[src/rtl/fpu_pkg.sv]
// Shared types and constants for the fixed-point add scheduler.
// Operands are sign-magnitude Q16.15: sign bit 31, integer bits 30:15, fraction bits 14:0.
package fpu_pkg;

    localparam int unsigned FRAC_BITS = 15;
    localparam int unsigned SIGN_BIT  = 31;

    typedef logic [31:0] fixed_t;

    typedef enum logic [1:0] {
        IDLE = 2'd0,
        EXEC = 2'd1,
        HOLD = 2'd2
    } state_t;

endpackage

[src/rtl/fxp_add.sv]
// Combinational sign-magnitude Q16.15 adder; magnitude wraps on overflow, zero is always positive.
module fxp_add
    import fpu_pkg::*;
(
    input  fixed_t a,
    input  fixed_t b,
    output fixed_t sum_c
);

    logic [SIGN_BIT-1:0] mag_a;
    logic [SIGN_BIT-1:0] mag_b;
    logic [SIGN_BIT-1:0] mag;
    logic                sign;

    always_comb begin
        mag_a = a[SIGN_BIT-1:0];
        mag_b = b[SIGN_BIT-1:0];
        mag   = '0;
        sign  = 1'b0;
        if (a[SIGN_BIT] == b[SIGN_BIT]) begin
            mag  = mag_a + mag_b;
            sign = a[SIGN_BIT];
        end else if (mag_a >= mag_b) begin
            mag  = mag_a - mag_b;
            sign = a[SIGN_BIT];
        end else begin
            mag  = mag_b - mag_a;
            sign = b[SIGN_BIT];
        end
        // Never produce negative zero.
        sum_c = {sign & (mag != '0), mag};
    end

endmodule

[src/rtl/rr_arbiter.sv]
// Round-robin arbiter: combinational one-hot grant, pointer moves past the winner on advance.
module rr_arbiter #(
    parameter  int unsigned N     = 4,
    localparam int unsigned IDX_W = $clog2(N)
) (
    input  logic             clk,
    input  logic             rst_n,
    input  logic [N-1:0]     req,
    input  logic             advance,
    output logic [N-1:0]     grant_c,
    output logic [IDX_W-1:0] grant_id_c
);

    logic [IDX_W-1:0] ptr;

    // Scan from the pointer upward, wrapping, and take the first asserted request.
    always_comb begin
        int   idx;
        logic found;
        idx        = 0;
        found      = 1'b0;
        grant_c    = '0;
        grant_id_c = '0;
        for (int k = 0; k < int'(N); k++) begin
            idx = (int'(ptr) + k) % int'(N);
            if (!found && req[IDX_W'(idx)]) begin
                found                  = 1'b1;
                grant_c[IDX_W'(idx)]   = 1'b1;
                grant_id_c             = IDX_W'(idx);
            end
        end
    end

    always_ff @(posedge clk or negedge rst_n) begin
        if (!rst_n) begin
            ptr <= '0;
        end else if (advance) begin
            ptr <= (grant_id_c == IDX_W'(N - 1)) ? '0 : grant_id_c + IDX_W'(1);
        end
    end

endmodule

[src/rtl/fpu_add_scheduler.sv]
// Shares one fixed-point adder among NUM_REQ requesters: round-robin accept, one-cycle
// execute, then hold the result until the owning requester takes it.
module fpu_add_scheduler
    import fpu_pkg::*;
#(
    parameter int unsigned NUM_REQ = 4,
    parameter int unsigned CNT_W   = 16
) (
    input  logic                       clk,
    input  logic                       rst_n,
    input  logic   [NUM_REQ-1:0]       req_valid,
    output logic   [NUM_REQ-1:0]       req_ready,
    input  fixed_t [NUM_REQ-1:0]       req_a,
    input  fixed_t [NUM_REQ-1:0]       req_b,
    output logic   [NUM_REQ-1:0]       rsp_valid,
    input  logic   [NUM_REQ-1:0]       rsp_ready,
    output fixed_t                     rsp_result,
    output logic                       busy,
    output logic   [CNT_W-1:0]         done_count
);

    localparam int unsigned IDX_W = $clog2(NUM_REQ);

    state_t             state, state_next;
    fixed_t             op_a, op_a_next;
    fixed_t             op_b, op_b_next;
    logic [IDX_W-1:0]   id, id_next;
    fixed_t             result_next;
    logic [CNT_W-1:0]   count_next;
    logic [NUM_REQ-1:0] rsp_valid_next;
    logic               accept;
    logic [NUM_REQ-1:0] grant_c;
    logic [IDX_W-1:0]   grant_id_c;
    fixed_t             sum_c;

    rr_arbiter #(.N(NUM_REQ)) u_arb (
        .clk        (clk),
        .rst_n      (rst_n),
        .req        (req_valid),
        .advance    (accept),
        .grant_c    (grant_c),
        .grant_id_c (grant_id_c)
    );

    fxp_add u_add (
        .a     (op_a),
        .b     (op_b),
        .sum_c (sum_c)
    );

    always_comb begin
        state_next     = state;
        op_a_next      = op_a;
        op_b_next      = op_b;
        id_next        = id;
        result_next    = rsp_result;
        count_next     = done_count;
        accept         = 1'b0;
        req_ready      = '0;
        rsp_valid_next = '0;
        case (state)
            IDLE: begin
                req_ready = grant_c;
                if (|(req_valid & grant_c)) begin
                    accept     = 1'b1;
                    op_a_next  = req_a[grant_id_c];
                    op_b_next  = req_b[grant_id_c];
                    id_next    = grant_id_c;
                    state_next = EXEC;
                end
            end
            EXEC: begin
                result_next = sum_c;
                state_next  = HOLD;
            end
            HOLD: begin
                // Only the owner's ready completes the handshake.
                if (rsp_ready[id]) begin
                    count_next = done_count + CNT_W'(1);
                    state_next = IDLE;
                end
            end
            default: state_next = IDLE;
        endcase
        if (state_next == HOLD) begin
            rsp_valid_next = NUM_REQ'(1) << id_next;
        end
    end

    always_ff @(posedge clk or negedge rst_n) begin
        if (!rst_n) begin
            state      <= IDLE;
            op_a       <= '0;
            op_b       <= '0;
            id         <= '0;
            rsp_result <= '0;
            done_count <= '0;
            rsp_valid  <= '0;
            busy       <= 1'b0;
        end else begin
            state      <= state_next;
            op_a       <= op_a_next;
            op_b       <= op_b_next;
            id         <= id_next;
            rsp_result <= result_next;
            done_count <= count_next;
            rsp_valid  <= rsp_valid_next;
            busy       <= (state_next != IDLE);
        end
    end

endmodule

[config.mk]
export PLATFORM = ihp-sg13g2
export DESIGN_NAME = fpu_add_scheduler
export DESIGN_NICKNAME = d
export VERILOG_FILES = /design/src/rtl/fpu_pkg.sv /design/src/rtl/fxp_add.sv /design/src/rtl/rr_arbiter.sv /design/src/rtl/fpu_add_scheduler.sv
export SDC_FILE = /design/constraint.sdc
export NUM_CORES = 1
export LEC_CHECK = 0
export BUFFER_PORTS_ARGS = -buffer_cell sg13g2_buf_2
export CAP_MARGIN = 20
export CORE_MARGIN = 22
export CORE_UTILIZATION = 30
export CTS_CLUSTER_DIAMETER = 60
export DETAILED_ROUTE_END_ITERATION = 7
export PLACE_DENSITY = 0.52
export SETUP_SLACK_MARGIN = 0.4
export SLEW_MARGIN = 20
export SYNTH_ARGS = -nofsm -noshare
export SYNTH_HDL_FRONTEND = slang
export SYNTH_SLANG_ARGS = --single-unit
[constraint.sdc]
create_clock -name clk -period 3.63 [get_ports clk]
set_clock_uncertainty 0.15 [all_clocks]
set_input_delay 0.9075 -clock clk [delete_from_list [all_inputs] [get_ports clk]]
set_output_delay 0.9075 -clock clk [all_outputs]
set_load 0.005 [all_outputs]
### Yosys cells after proc, flatten, opt, wreduce, memory -nomap -nowiden

Cells that the tools add are included.

| operators by class | value |
|---|---|
| $add $sub $neg | 8 |
| $lt $le $gt $ge | 11 |
| equal/unequal tests | 5 |
| shift-type cells | 1 |
| mux-type cells | 51 |
| bitwise operators | 5 |
| reductions and logical operators | 16 |

Operators with widths:

| operator | number |
|---|---|
| 32-bit binary-select mux with 2-bit select | 2 |
| 32-bit 2-to-1 mux | 2 |
| 31-bit 2-to-1 mux | 2 |
| 31-bit subtractor | 2 |
| 31-bit adder | 1 |
| 31-bit greater-or-equal comparator | 1 |
| 31-bit nonzero test | 1 |
| 4-bit 2-to-1 mux | 6 |
| 1-bit 2-to-1 mux | 20 |
| 2-bit 2-to-1 mux | 9 |
| 16-bit by 1-bit adder with 16-bit output (second input constant) | 1 |
| 2-bit by 4-bit less-than comparator with 1-bit output (second input constant) | 4 |
| 4-bit bitwise OR | 3 |
| 1-bit binary-select mux with 2-bit select | 5 |
| 1-bit demux with 2-bit select | 4 |
| 2-bit by 1-bit greater-or-equal comparator with 1-bit output (second input constant) | 4 |
| 1-bit logical AND | 7 |
| 2-bit == test (second input constant) | 3 |
| 2-bit by 3-bit less-than comparator with 1-bit output (second input constant) | 2 |
| 2-bit case mux with 3 select lines | 1 |
| 2-bit by 1-bit adder with 2-bit output (second input constant) | 2 |
| 2-bit adder (second input constant) | 2 |
| 4-bit AND | 1 |
| 2-bit AND reduction | 2 |
| other kinds (8) | 10 |

| storage, ports and cells | value |
|---|---|
| flip-flop bits (word level) | 123 |
| input bits | 266 |

### Logic depth before layout (Yosys ltp)

Gate-level depths: netlist of run 1.

| logic depth | value |
|---|---|
| depth in word-level cells | 19 |
| mapped depth | 21 |

### Modules after synthesis

Synthesis of run 1 repeated with hierarchy kept, for this count alone.

| second synthesis, totals | value |
|---|---|
| cells, all modules | 1295 |
| area, all modules | 20108.2 um2 |

By module, submodules not included:

| module | instances | cells each | area each (um2) | sequential area each (um2) |
|---|---|---|---|---|
| fpu_add_scheduler | 1 | 387 | 11182.1 | 5927.6 |
| fxp_add | 1 | 875 | 8541.5 | 0.0 |
| rr_arbiter | 1 | 33 | 384.6 | 98.0 |

### Worst setup path after synthesis of run 1

No wires, ideal clock.

| timing | value |
|---|---|
| kind | register to register |
| start | reg op_b[0] |
| end | reg rsp_result[31] |
| library setup time | 0.128 ns |
| arrival time | 2.511 ns |
| setup slack | 0.841 ns |
| stages on the path, launching flop included | 20 |
| buffers on the path | 4 |
| period minus slack after synthesis | 2.789 ns |
| cells stage by stage | dfrbpq_1 buf_16 nor2b_2 buf_8 a221oi_1 nor4_1 or3_2 a221oi_1 buf_4 a221oi_1 buf_4 nor2_2 mux2_2 mux2_1 nor3_1 nand4_1 nor4_1 and4_1 and4_1 a22oi_1 |

| between the ends | value |
|---|---|
| longest elaborated chain between the ends | 5 |

RTL lines:

| element | line | source |
|---|---|---|
| from (decl) | fpu_add_scheduler.sv:26 | `fixed_t op_b, op_b_next;` |
| from (signal assigned) | fpu_add_scheduler.sv:103 | `op_b <= op_b_next;` |
| 31-bit subtractor, or another cell as far along | fxp_add.sv:27 | `mag = mag_b - mag_a;` |
| 31-bit 2-to-1 mux | fxp_add.sv:23 | `end else if (mag_a >= mag_b) begin` |
| 31-bit 2-to-1 mux | fxp_add.sv:20 | `if (a[SIGN_BIT] == b[SIGN_BIT]) begin` |
| 31-bit nonzero test | fxp_add.sv:31 | `sum_c = {sign & (mag != '0), mag};` |
| 1-bit AND * | fxp_add.sv:31 |  |
| to (signal assigned) | fpu_add_scheduler.sv:105 | `rsp_result <= result_next;` |
| to (decl) | fpu_add_scheduler.sv:17 | `output fixed_t rsp_result,` |

Every way passes the cells marked *; elsewhere a longest branch is shown, timed or not.
A chain may end at the register's enable or synchronous reset.

### Final worst setup path of run 1

| timing | value |
|---|---|
| start | reg op_a[0] |
| end | reg rsp_result[31] |

| between the ends | value |
|---|---|
| longest elaborated chain between the ends | 5 |

RTL lines:

| element | line | source |
|---|---|---|
| from (decl) | fpu_add_scheduler.sv:25 | `fixed_t op_a, op_a_next;` |
| from (signal assigned) | fpu_add_scheduler.sv:102 | `op_a <= op_a_next;` |
| 31-bit subtractor, or another cell as far along | fxp_add.sv:27 |  |
| 31-bit 2-to-1 mux | fxp_add.sv:23 |  |
| 31-bit 2-to-1 mux | fxp_add.sv:20 |  |
| 31-bit nonzero test | fxp_add.sv:31 |  |
| 1-bit AND * | fxp_add.sv:31 |  |

Marks and branches as above.

==> flow_metrics.py, run 1 <==
metrics = {
    "status": {
        "run_status": "complete, but fails checks",
        "failed_checks": "fanout limit",
    },
    "clock_network": {
        "clock_tree.root_cell": "buf_8",
        "cts_tree": "built",
        "clkSinkCount": 123,
        "hold_buffers": 0,
        "cts_max_path_buffers": 3,
        "clk-insertion-delay-late_ns": 0.38,
        "cts_max_level": 5,
        "worst_setup_hold_path_clk_slew_ns": 0.03,
        "cts_buffers": 49,
    },
    "floorplan": {
        "die_x_um": 293,
        "floorplan.initialDensity": 0.304,
        "floorplan.tapcells": 0,
        "floorplan.die_area_sq_um": 85600,
        "coreArea_sq_um": 61000,
        "floorplan.rows": 65,
        "top_level_ports": 323,
        "floorplan.die.height_um": 293,
    },
    "synthesis": {
        "synth_compound_area_frac": 0.225,
        "synth_common_cells": "nand2_1, o21ai_1, a21oi_1",
        "muxShareOfSynthArea": 0.0159,
        "syn_inst": 1445,
        "synthXorXnorAreaFrac": 0.0580,
        "post_synth_instance_area_sq_um": 18500,
        "share_of_synthesized_cell_area_in_and_or_nand_and_nor_gates": 0.293,
        "yosys.area.top_type_share": 0.325,
        "synth-main-ff-cell": "dfrbpq_1",
        "synth.avg_cell_area_sq_um": 12.8,
        "synth.distinct_cells": 40,
        "warning_count_from_the_yosys_run": 1,
        "yosys.cell_count.top_type": "nand2_1",
        "sequential_element_share_of_the_synthesized_area": 0.325,
        "yosysTopAreaCell": "dfrbpq_1",
        "largest_family_of_logic_cells_by_synthesized_area": "simple AND/OR/NAND/NOR gates",
        "postSynthRegisterBits": 123,
        "top_cells_by_area_synth": "dfrbpq_1, o21ai_1, nand2_1, a21oi_1, nor2b_1",
    },
    "detailed_routing": {
        "dr.pass1.iters": 5,
        "drt_via_density": 6.06,
        "drt-wirelength-per-cell_um": 27.6,
        "route.vias.total": 10700,
        "routed_wire_length_mm": 48.6,
        "detail-route-antenna-nets": 0,
        "detailedRoute.firstIterationViolations": 574,
        "drc": 0,
    },
    "final_layout": {
        "signed_area_change_from_the_synthesized_netlist_to_the_final_layout_pct": 19.9,
        "antenna_cells": 0,
        "post_route_cells_drive_above_1_share": 0.170,
        "final_nets": 2023,
    },
    "sta": {
        "slew_viol_final": 0,
        "min_period_ns": 3.09,
        "post-route-period-util": 0.851,
        "tns_ns": 0,
        "max_slew.worst_pin.slew_ns": 0.479,
        "timing.max_slew.rel_slack": 0.809,
        "hold_violation_count_in_the_final_report": 0,
        "maxClockFrequency_ghz": 0.324,
        "rsz0062_at_grt": "yes",
        "finalSetupViolations": 0,
        "drv_fanout": 1,
    },
    "critical_path": {
        "critPathCaptureType": "flip-flop",
        "timing_worst_setup_path_type": "reg -> reg",
        "required_time_at_the_worst_slack_endpoint_ns": 3.72,
        "data_arrival_time_of_the_critical_path_ns": 3.18,
        "crit_path_slowest_cell": "a221oi_1",
        "timing.critical_path.from_type": "flip-flop",
        "cp_slowest_stage_delay_ns": 0.23,
        "crit_path_cell_trace": "buf_1 > nor2b_1 > nor2_1 > a221oi_1 > buf_2 > nor2_2 > buf_1 > a22oi_1 > a221oi_1 > nor2b_1 > or2_1 > a221oi_1 > xnor2_1 > nand4_1 > nor4_2 > buf_1 > and4_1 > and4_1 > a22oi_1",
        "critical_path_peak_fanout": 8,
    },
    "min_path": {
        "kind_of_path_behind_the_tightest_hold_check": "reg -> reg",
    },
    "place": {
        "gp_routability_congestion": 0.544,
        "dpl.hpwl_mm": 39.7,
        "numPortBuffers": 192,
    },
    "global_route": {
        "grt_antenna_before_repair": 0,
        "grt_start_max_net_pins": 17,
        "global_route_congestion_overflow_total": 0,
        "grt_usage": 0.0737,
        "grt_pass1_wl_mm": 73.7,
        "first_global_vias": 10900,
    },
    "job": {
        "number_of_violations_of_the_max_capacitance_limit": 0,
    },
}
==> repair_timing <==
action / in CTS / in global routing
pin swaps: 4 / 33
cloned: 0 / 0
setup endpoints to repair: 1 / 4
setup buffers: 6 / 39
gates resized for setup: 3 / 26
endpoints found under the hold margin: 0 / 0
==> routing by layer <==
metal,vias to the layer above,wire length [um],GRT usage
Metal3,191,23700,0.132
Metal1,5673,-,-
Metal2,4793,23800,0.165
Metal4,4,1000,0.00116
Metal5,-,65,0
==> stage by stage <==
step	hold slack, ns	setup WS [ns]	area [sq um]	cells	utilization
detailed placement	0.124	0.308	20200	1661	0.332
floorplan	0.118	0.841	18500	1446	-
finish	0.128	0.539	22200	1760	0.365
global placement	0.120	0.299	20200	1661	0.332
global route	0.139	0.349	22200	1760	0.365
CTS	0.133	0.406	21800	1721	0.358
==> cells by family after synthesis <==
logic type	Yosys count
AO/OA/AOI/OAI	412
XOR/XNOR	74
buffers and inverters	194
flip-flops	123
multiplexers	15
other	1
AND/OR/NAND/NOR	626
==> critical path: cells and delay by family, from the launching register on <==
| family | cells | cell delay (ns) |
|---|---|---|
| xor+xnor | 1 | 0.15 |
| compound gates | 5 | 0.60 |
| buf+inv | 4 | 0.57 |
| flops | 1 | 0.20 |
| simple gates | 9 | 1.27 |
==> final timing paths <==
| check | endpoint | depth (start not counted) | slack [ns] | start |
|---|---|---|---|---|
| setup / recovery | rsp_result[31] | 19 | 0.54 | op_a[0] |
| hold / removal | done_count[15] | 1 | 0.13 | done_count[15] |
| setup reg to reg | rsp_result[31] | 19 | 0.54 | op_a[0] |
| hold reg to reg | done_count[15] | 1 | 0.13 | done_count[15] |
| max in group asynchronous | rsp_result[18] | 4 | 1.89 | rst_n |
| min in group asynchronous | op_a[21] | 1 | 0.66 | rst_n |
==> layout make-up <==
| class | instances | area (sq um) |
|---|---|---|
| clock buffer | 49 | 1500 |
| clock inverter | 5 | 27.2 |
| fill | 4119 | 38700 |
| inverter | 60 | 328 |
| multi-input combinational | 1127 | 11000 |
| sequential | 123 | 6030 |
| tie | 2 | 14.5 |
| timing repair buffer | 394 | 3270 |
==> sequential cells by signal, summed over array words and instances (netlist names) <==
register,flops
op_a,32
op_b,32
rsp_result,32
state,2
id,2
rsp_valid,4
u_arb.ptr,2
done_count,16
busy,1
==> placed cells by master, fill, tap and decap left out, types with 2 or more instances in the layout <==
| cell | synthesis | layout |
|---|---|---|
| nor2b_1 | 96 | 96 |
| buf_4 | 5 | 3 |
| xnor2_1 | 43 | 43 |
| dfrbpq_2 | 0 | 3 |
| and2_1 | 25 | 25 |
| nand2_1 | 185 | 185 |
| buf_8 | 4 | 33 |
| nor3_2 | 0 | 3 |
| nor4_1 | 12 | 8 |
| nor3_1 | 42 | 39 |
| nand2b_1 | 45 | 44 |
| a221oi_1 | 49 | 49 |
| or2_1 | 12 | 12 |
| a21oi_2 | 1 | 4 |
| nor2_2 | 4 | 4 |
| tielo | 1 | 2 |
| buf_16 | 2 | 16 |
| nand3b_1 | 3 | 3 |
| a22oi_1 | 26 | 26 |
| o21ai_1 | 175 | 175 |
| dfrbpq_1 | 123 | 120 |
| nor2b_2 | 2 | 2 |
| nor4_2 | 3 | 7 |
| a21o_1 | 29 | 28 |
| nand3_1 | 39 | 39 |
| nor2_1 | 103 | 103 |
| xor2_1 | 31 | 31 |
| buf_2 | 35 | 215 |
| nand4_1 | 16 | 16 |
| a21oi_1 | 132 | 129 |
| and3_1 | 15 | 14 |
| or3_1 | 11 | 11 |
| mux2_1 | 13 | 13 |
| buf_1 | 88 | 176 |
| inv_1 | 60 | 64 |
| nand2_2 | 2 | 2 |
| and4_1 | 8 | 8 |
Power of run 1 is left out: the tool's default activity adds up to more than one toggle a clock period on the data nets, which glitch-free logic cannot reach.
==> inputs of run 2 (changes only) <==
==> constraint.sdc (replaced) <==
create_clock -name clk -period 3.63 [get_ports clk]
set_clock_uncertainty 0.15 [all_clocks]
set_input_delay 0.726 -clock clk [delete_from_list [all_inputs] [get_ports clk]]
set_output_delay 0.726 -clock clk [all_outputs]
set_load 0.005 [all_outputs]
==> flow_metrics.py, run 2 (synthesis results as in run 1) <==
metrics = {
    "global_route": {
        "global_route_congestion_overflow_total": 0,
        "grt_usage": 0.0726,
        "first_global_vias": 10600,
        "grt_pass1_wl_mm": 72.3,
        "grt_antenna_before_repair": 0,
        "grt_start_max_net_pins": 17,
    },
    "critical_path": {
        "timing_worst_setup_path_type": "reg -> reg",
        "critical_path_peak_fanout": 5,
        "timing.critical_path.from_type": "flip-flop",
        "data_arrival_time_of_the_critical_path_ns": 3.19,
        "critPathCaptureType": "flip-flop",
        "worst_r2r_endpoint": "rsp_result[2]",
        "crit-reg2reg-launch": "op_b[0]",
        "r2r_slack_ns": 0.54,
        "reg2reg_depth": 26,
        "required_time_at_the_worst_slack_endpoint_ns": 3.73,
    },
    "clock_network": {
        "clk-insertion-delay-late_ns": 0.37,
        "cts_max_path_buffers": 3,
        "clkSinkCount": 123,
        "worst_setup_hold_path_clk_slew_ns": 0.02,
        "cts_tree": "built",
        "cts_max_level": 5,
        "cts_buffers": 49,
        "clock_tree.root_cell": "buf_8",
    },
    "final_layout": {
        "multi_input_area_sq_um": 11100,
        "mostFrequentLayoutCell": "buf_2",
        "signed_area_change_from_the_synthesized_netlist_to_the_final_layout_pct": 20.7,
        "post_route_cells_drive_above_1_share": 0.173,
        "reg_top3": "op_a (32), op_b (32), rsp_result (32)",
        "antenna_cells": 0,
        "most-common-layout-cells": "buf_2, buf_1, nand2_1, o21ai_1, a21oi_1",
        "fillerInstances": 4108,
        "ff_latch_area_sq_um": 6030,
        "final_area_sq_um": 22400,
        "post-route-util": 0.367,
        "post_layout_nonfiller_instances": 1775,
        "final_nets": 2038,
    },
    "floorplan": {
        "floorplan.tapcells": 0,
        "top_level_ports": 323,
        "floorplan.rows": 65,
        "floorplan.die_area_sq_um": 85600,
        "floorplan.die.height_um": 293,
        "die_x_um": 293,
        "floorplan.initialDensity": 0.304,
        "coreArea_sq_um": 61000,
    },
    "sta": {
        "drv_fanout": 1,
        "min_period_ns": 3.09,
        "slew_viol_final": 0,
        "timing.max_slew.rel_slack": 0.743,
        "maxClockFrequency_ghz": 0.324,
        "finalSetupViolations": 0,
        "rsz0062_at_grt": "yes",
        "max_slew.worst_pin.slew_ns": 0.645,
        "tns_ns": 0,
        "hold_violation_count_in_the_final_report": 0,
        "post-route-period-util": 0.851,
    },
    "place": {
        "gp_routability_congestion": 0.542,
        "numPortBuffers": 192,
        "placed_cells_incl_taps": 1657,
        "dpl.hpwl_mm": 39.5,
        "detailed_place.area_sq_um": 20200,
    },
    "detailed_routing": {
        "detail-route-antenna-nets": 0,
        "drt_via_density": 6.07,
        "detailedRoute.firstIterationViolations": 562,
        "drt-wirelength-per-cell_um": 27.4,
        "drc": 0,
        "route.vias.total": 10800,
        "routed_wire_length_mm": 48.6,
        "dr.pass1.iters": 5,
    },
    "status": {
        "run_status": "complete, but fails checks",
        "failed_checks": "fanout limit",
    },
    "min_path": {
        "hold_path_startpoint": "done_count[15]",
        "kind_of_path_behind_the_tightest_hold_check": "reg -> reg",
        "worst_hold_path_cell_count": 1,
        "timing.hold.worst_endpoint": "done_count[15]",
    },
    "job": {
        "number_of_violations_of_the_max_capacitance_limit": 0,
    },
}
-- run 2: layout make-up --
class	count	share of cell area
Multi-Input combinational cell	1127	0.494
Clock buffer	49	0.0672
Timing Repair Buffer	409	0.152
Sequential cell	123	0.270
Inverter	60	0.0148
Clock inverter	5	0.00122
Tie cell	2	0.000649
-- run 2: worst max-delay path by stage --
| stage | endpoint | startpoint | depth (start not counted) |
|---|---|---|---|
| 6_report | rsp_result[2] | op_b[0] | 26 |
| 5_1_grt | rsp_result[31] | op_b[0] | 19 |
| 4_1_cts | rsp_result[31] | op_a[2] | 17 |
| 3_5_place_dp | rsp_result[31] | op_a[1] | 17 |
| 3_3_place_gp | rsp_result[31] | op_a[1] | 17 |
| 2_1_floorplan | rsp_result[31] | op_b[0] | 19 |
-- run 2: what timing repair did --
action | in CTS | in global routing
setup buffers | 3 | 61
gates resized for setup | 2 | 35
hold endpoints to repair | 0 | 0
hold buffers | 0 | 0
endpoints found under the setup margin | 1 | 3
pin swaps | 4 | 46
-- run 2: critical path, stage by stage, from the launching register on --
cell,delay [ns]
dfrbpq_2,0.20
nor2b_2,0.12
a221oi_1,0.08
buf_2,0.12
nor4_2,0.18
or3_2,0.14
a221oi_1,0.07
buf_2,0.12
a221oi_1,0.23
buf_4,0.19
buf_8,0.08
nor3_1,0.03
or3_1,0.14
a221oi_1,0.16
xnor2_1,0.15
buf_1,0.11
buf_1,0.07
buf_1,0.06
buf_1,0.06
buf_1,0.07
buf_1,0.07
buf_1,0.06
buf_1,0.06
buf_1,0.06
buf_1,0.07
buf_1,0.07
o21ai_1,0.05
-- run 2: metrics by stage --
step / hold slack [ns] / setup WS [ns]
global route: 0.137 / 0.359
CTS: 0.132 / 0.407
detailed placement: 0.123 / 0.143
finish: 0.126 / 0.539
floorplan: 0.118 / 0.841
global placement: 0.121 / 0.218
-- run 2: routing by layer --
metal   GRT usage  routed length [um]  vias to the layer above
Metal5          0                 126                        -
Metal4   0.000909                1290                       12
Metal3      0.131               23900                      231
Metal2      0.161               23300                     4830
Metal1          -                   -                     5709
Power of run 2 is left out for the same reason.
==> inputs of run 3 (changes only) <==
--- a/config.mk
+++ b/config.mk
@@ -12,6 +12,7 @@
 export CTS_CLUSTER_DIAMETER = 60
 export DETAILED_ROUTE_END_ITERATION = 7
 export PLACE_DENSITY = 0.52
+export REMOVE_ABC_BUFFERS = 1
 export SETUP_SLACK_MARGIN = 0.4
 export SLEW_MARGIN = 20
 export SYNTH_ARGS = -nofsm -noshare
==> constraint.sdc (replaced) <==
create_clock -name clk -period 3.63 [get_ports clk]
set_clock_uncertainty 0.15 [all_clocks]
set_input_delay 0.726 -clock clk [delete_from_list [all_inputs] [get_ports clk]]
set_output_delay 0.726 -clock clk [all_outputs]
set_load 0.01 [all_outputs]
==> flow_metrics.py, run 3 (synthesis results as in run 1) <==
metrics = {
    "final_layout": {
        "final_nets": 2045,
        "fillerInstances": 4077,
        "most-common-layout-cells": "buf_2, buf_1, nand2_1, o21ai_1, a21oi_1",
        "antenna_cells": 0,
        "final_area_sq_um": 22400,
        "reg_top3": "op_a (32), op_b (32), rsp_result (32)",
        "signed_area_change_from_the_synthesized_netlist_to_the_final_layout_pct": 21.1,
        "mostFrequentLayoutCell": "buf_2",
        "post_route_cells_drive_above_1_share": 0.172,
    },
    "global_route": {
        "grt_usage": 0.0716,
        "top_usage_layer": "Metal2",
        "grt_antenna_before_repair": 0,
        "metal4_usage": 0.00151,
        "grtUsagemetal3": 0.122,
        "global_route_congestion_overflow_total": 0,
        "first_global_vias": 11000,
        "globalRoutemetal2Util": 0.167,
        "grt_pass1_wl_mm": 72.5,
        "grt_start_max_net_pins": 17,
    },
    "detailed_routing": {
        "drc": 0,
        "detailroute.wirelength.metal4_mm": 1.20,
        "route.vias.total": 10800,
        "metal2_length_mm": 24.2,
        "detail-route-antenna-nets": 0,
        "dr.pass1.iters": 5,
        "metal3WireLength_mm": 22.3,
        "drt-wirelength-per-cell_um": 26.8,
        "drt_via_density": 6.08,
        "routed_wire_length_mm": 47.8,
        "detailedRoute.firstIterationViolations": 520,
    },
    "critical_path": {
        "r2r_slack_ns": 0.55,
        "critPathCaptureType": "flip-flop",
        "timing.critical_path.from_type": "flip-flop",
        "critical_path_peak_fanout": 8,
        "reg2reg_depth": 17,
        "timing.critical_path.to": "rsp_result[31]",
        "required_time_at_the_worst_slack_endpoint_ns": 3.73,
        "timing_worst_setup_path_type": "reg -> reg",
        "startpoint": "op_a[12]",
        "data_arrival_time_of_the_critical_path_ns": 3.18,
        "worst_r2r_endpoint": "rsp_result[31]",
        "crit-reg2reg-launch": "op_a[12]",
    },
    "min_path": {
        "kind_of_path_behind_the_tightest_hold_check": "reg -> reg",
        "hold_path_startpoint": "rsp_result[29]",
    },
    "floorplan": {
        "floorplan.tapcells": 0,
        "floorplan.rows": 65,
        "floorplan.initialDensity": 0.304,
        "coreArea_sq_um": 61000,
        "die_x_um": 293,
        "floorplan.die.height_um": 293,
        "top_level_ports": 323,
        "floorplan.die_area_sq_um": 85600,
    },
    "sta": {
        "timing.max_slew.rel_slack": 0.828,
        "drv_fanout": 1,
        "post-route-period-util": 0.850,
        "slew_viol_final": 0,
        "maxClockFrequency_ghz": 0.324,
        "hold_violation_count_in_the_final_report": 0,
        "rsz0062_at_grt": "yes",
        "tns_ns": 0,
        "max_slew.worst_pin.slew_ns": 0.431,
        "finalSetupViolations": 0,
        "min_period_ns": 3.08,
    },
    "place": {
        "dpl.hpwl_mm": 38.9,
        "detailed_place.area_sq_um": 20300,
        "gp_routability_congestion": 0.531,
        "numPortBuffers": 192,
    },
    "clock_network": {
        "clkSinkCount": 123,
        "cts_buffers": 49,
        "cts_max_level": 5,
        "hold_buffers": 0,
        "worst_setup_hold_path_clk_slew_ns": 0.03,
        "cts_tree": "built",
        "clk-insertion-delay-late_ns": 0.37,
        "cts_max_path_buffers": 3,
        "clock_tree.root_cell": "buf_8",
    },
    "status": {
        "failed_checks": "fanout limit",
        "run_status": "complete, but fails checks",
    },
    "job": {
        "number_of_violations_of_the_max_capacitance_limit": 0,
    },
}
run 3: area by class of cell:
class	instances	area [sq um]	share of cell area
multi-input combinational	1127	11100	0.493
clock buffer	49	1500	0.0670
sequential	123	6030	0.269
timing repair buffer	416	3450	0.154
clock inverter	5	27.2	0.00121
tie	2	14.5	0.000647
inverter	60	334	0.0149
run 3: repair_timing:
item | in CTS | in global routing
pin swaps | 4 | 35
endpoints found under the hold margin | 0 | 0
resized for setup | 2 | 34
setup endpoints to repair | 1 | 3
setup buffers | 1 | 57
run 3: routing by layer:
| layer | vias to the layer above | share of wire |
|---|---|---|
| Metal5 | - | 0.00025 |
| Metal4 | 2 | 0.025 |
| Metal3 | 170 | 0.47 |
| Metal2 | 4930 | 0.51 |
| Metal1 | 5731 | - |
run 3: stage by stage:
step           setup slack, ns  hold WS [ns]  cells   util
2_1_floorplan            -1.61         0.130   1312      -
3_3_place_gp             0.310         0.120   1670  0.333
3_5_place_dp             0.235         0.125   1670  0.333
4_1_cts                  0.403         0.132   1725  0.359
5_1_grt                  0.359         0.147   1782  0.368
6_report                 0.546         0.129   1782  0.368
run 3: how the worst min path moves through the flow:
| stage | endpoint | slack (ns) | cells after the start |
|---|---|---|---|
| 4_1_cts | rsp_result[2] | 0.13 | 2 |
| 2_1_floorplan | id[1] | 0.13 | 1 |
| 3_5_place_dp | rsp_result[2] | 0.12 | 2 |
| 6_report | rsp_result[29] | 0.13 | 2 |
| 3_3_place_gp | done_count[15] | 0.12 | 1 |
| 5_1_grt | rsp_result[20] | 0.15 | 2 |
run 3: worst max-delay path, cell delays in order (launching register included):
cell and delay, ns:
dfrbpq_1 0.20, buf_1 0.18, xnor2_1 0.19, and4_1 0.27
nand4_1 0.12, nor3_1 0.13, a221oi_1 0.13, a221oi_1 0.26
buf_2 0.17, a221oi_1 0.09, o21ai_1 0.17, a21o_1 0.19
a21oi_1 0.05, a221oi_1 0.15, xor2_1 0.19, and2_1 0.12
and4_1 0.15, a22oi_1 0.05
Power of run 3 is left out for the same reason.
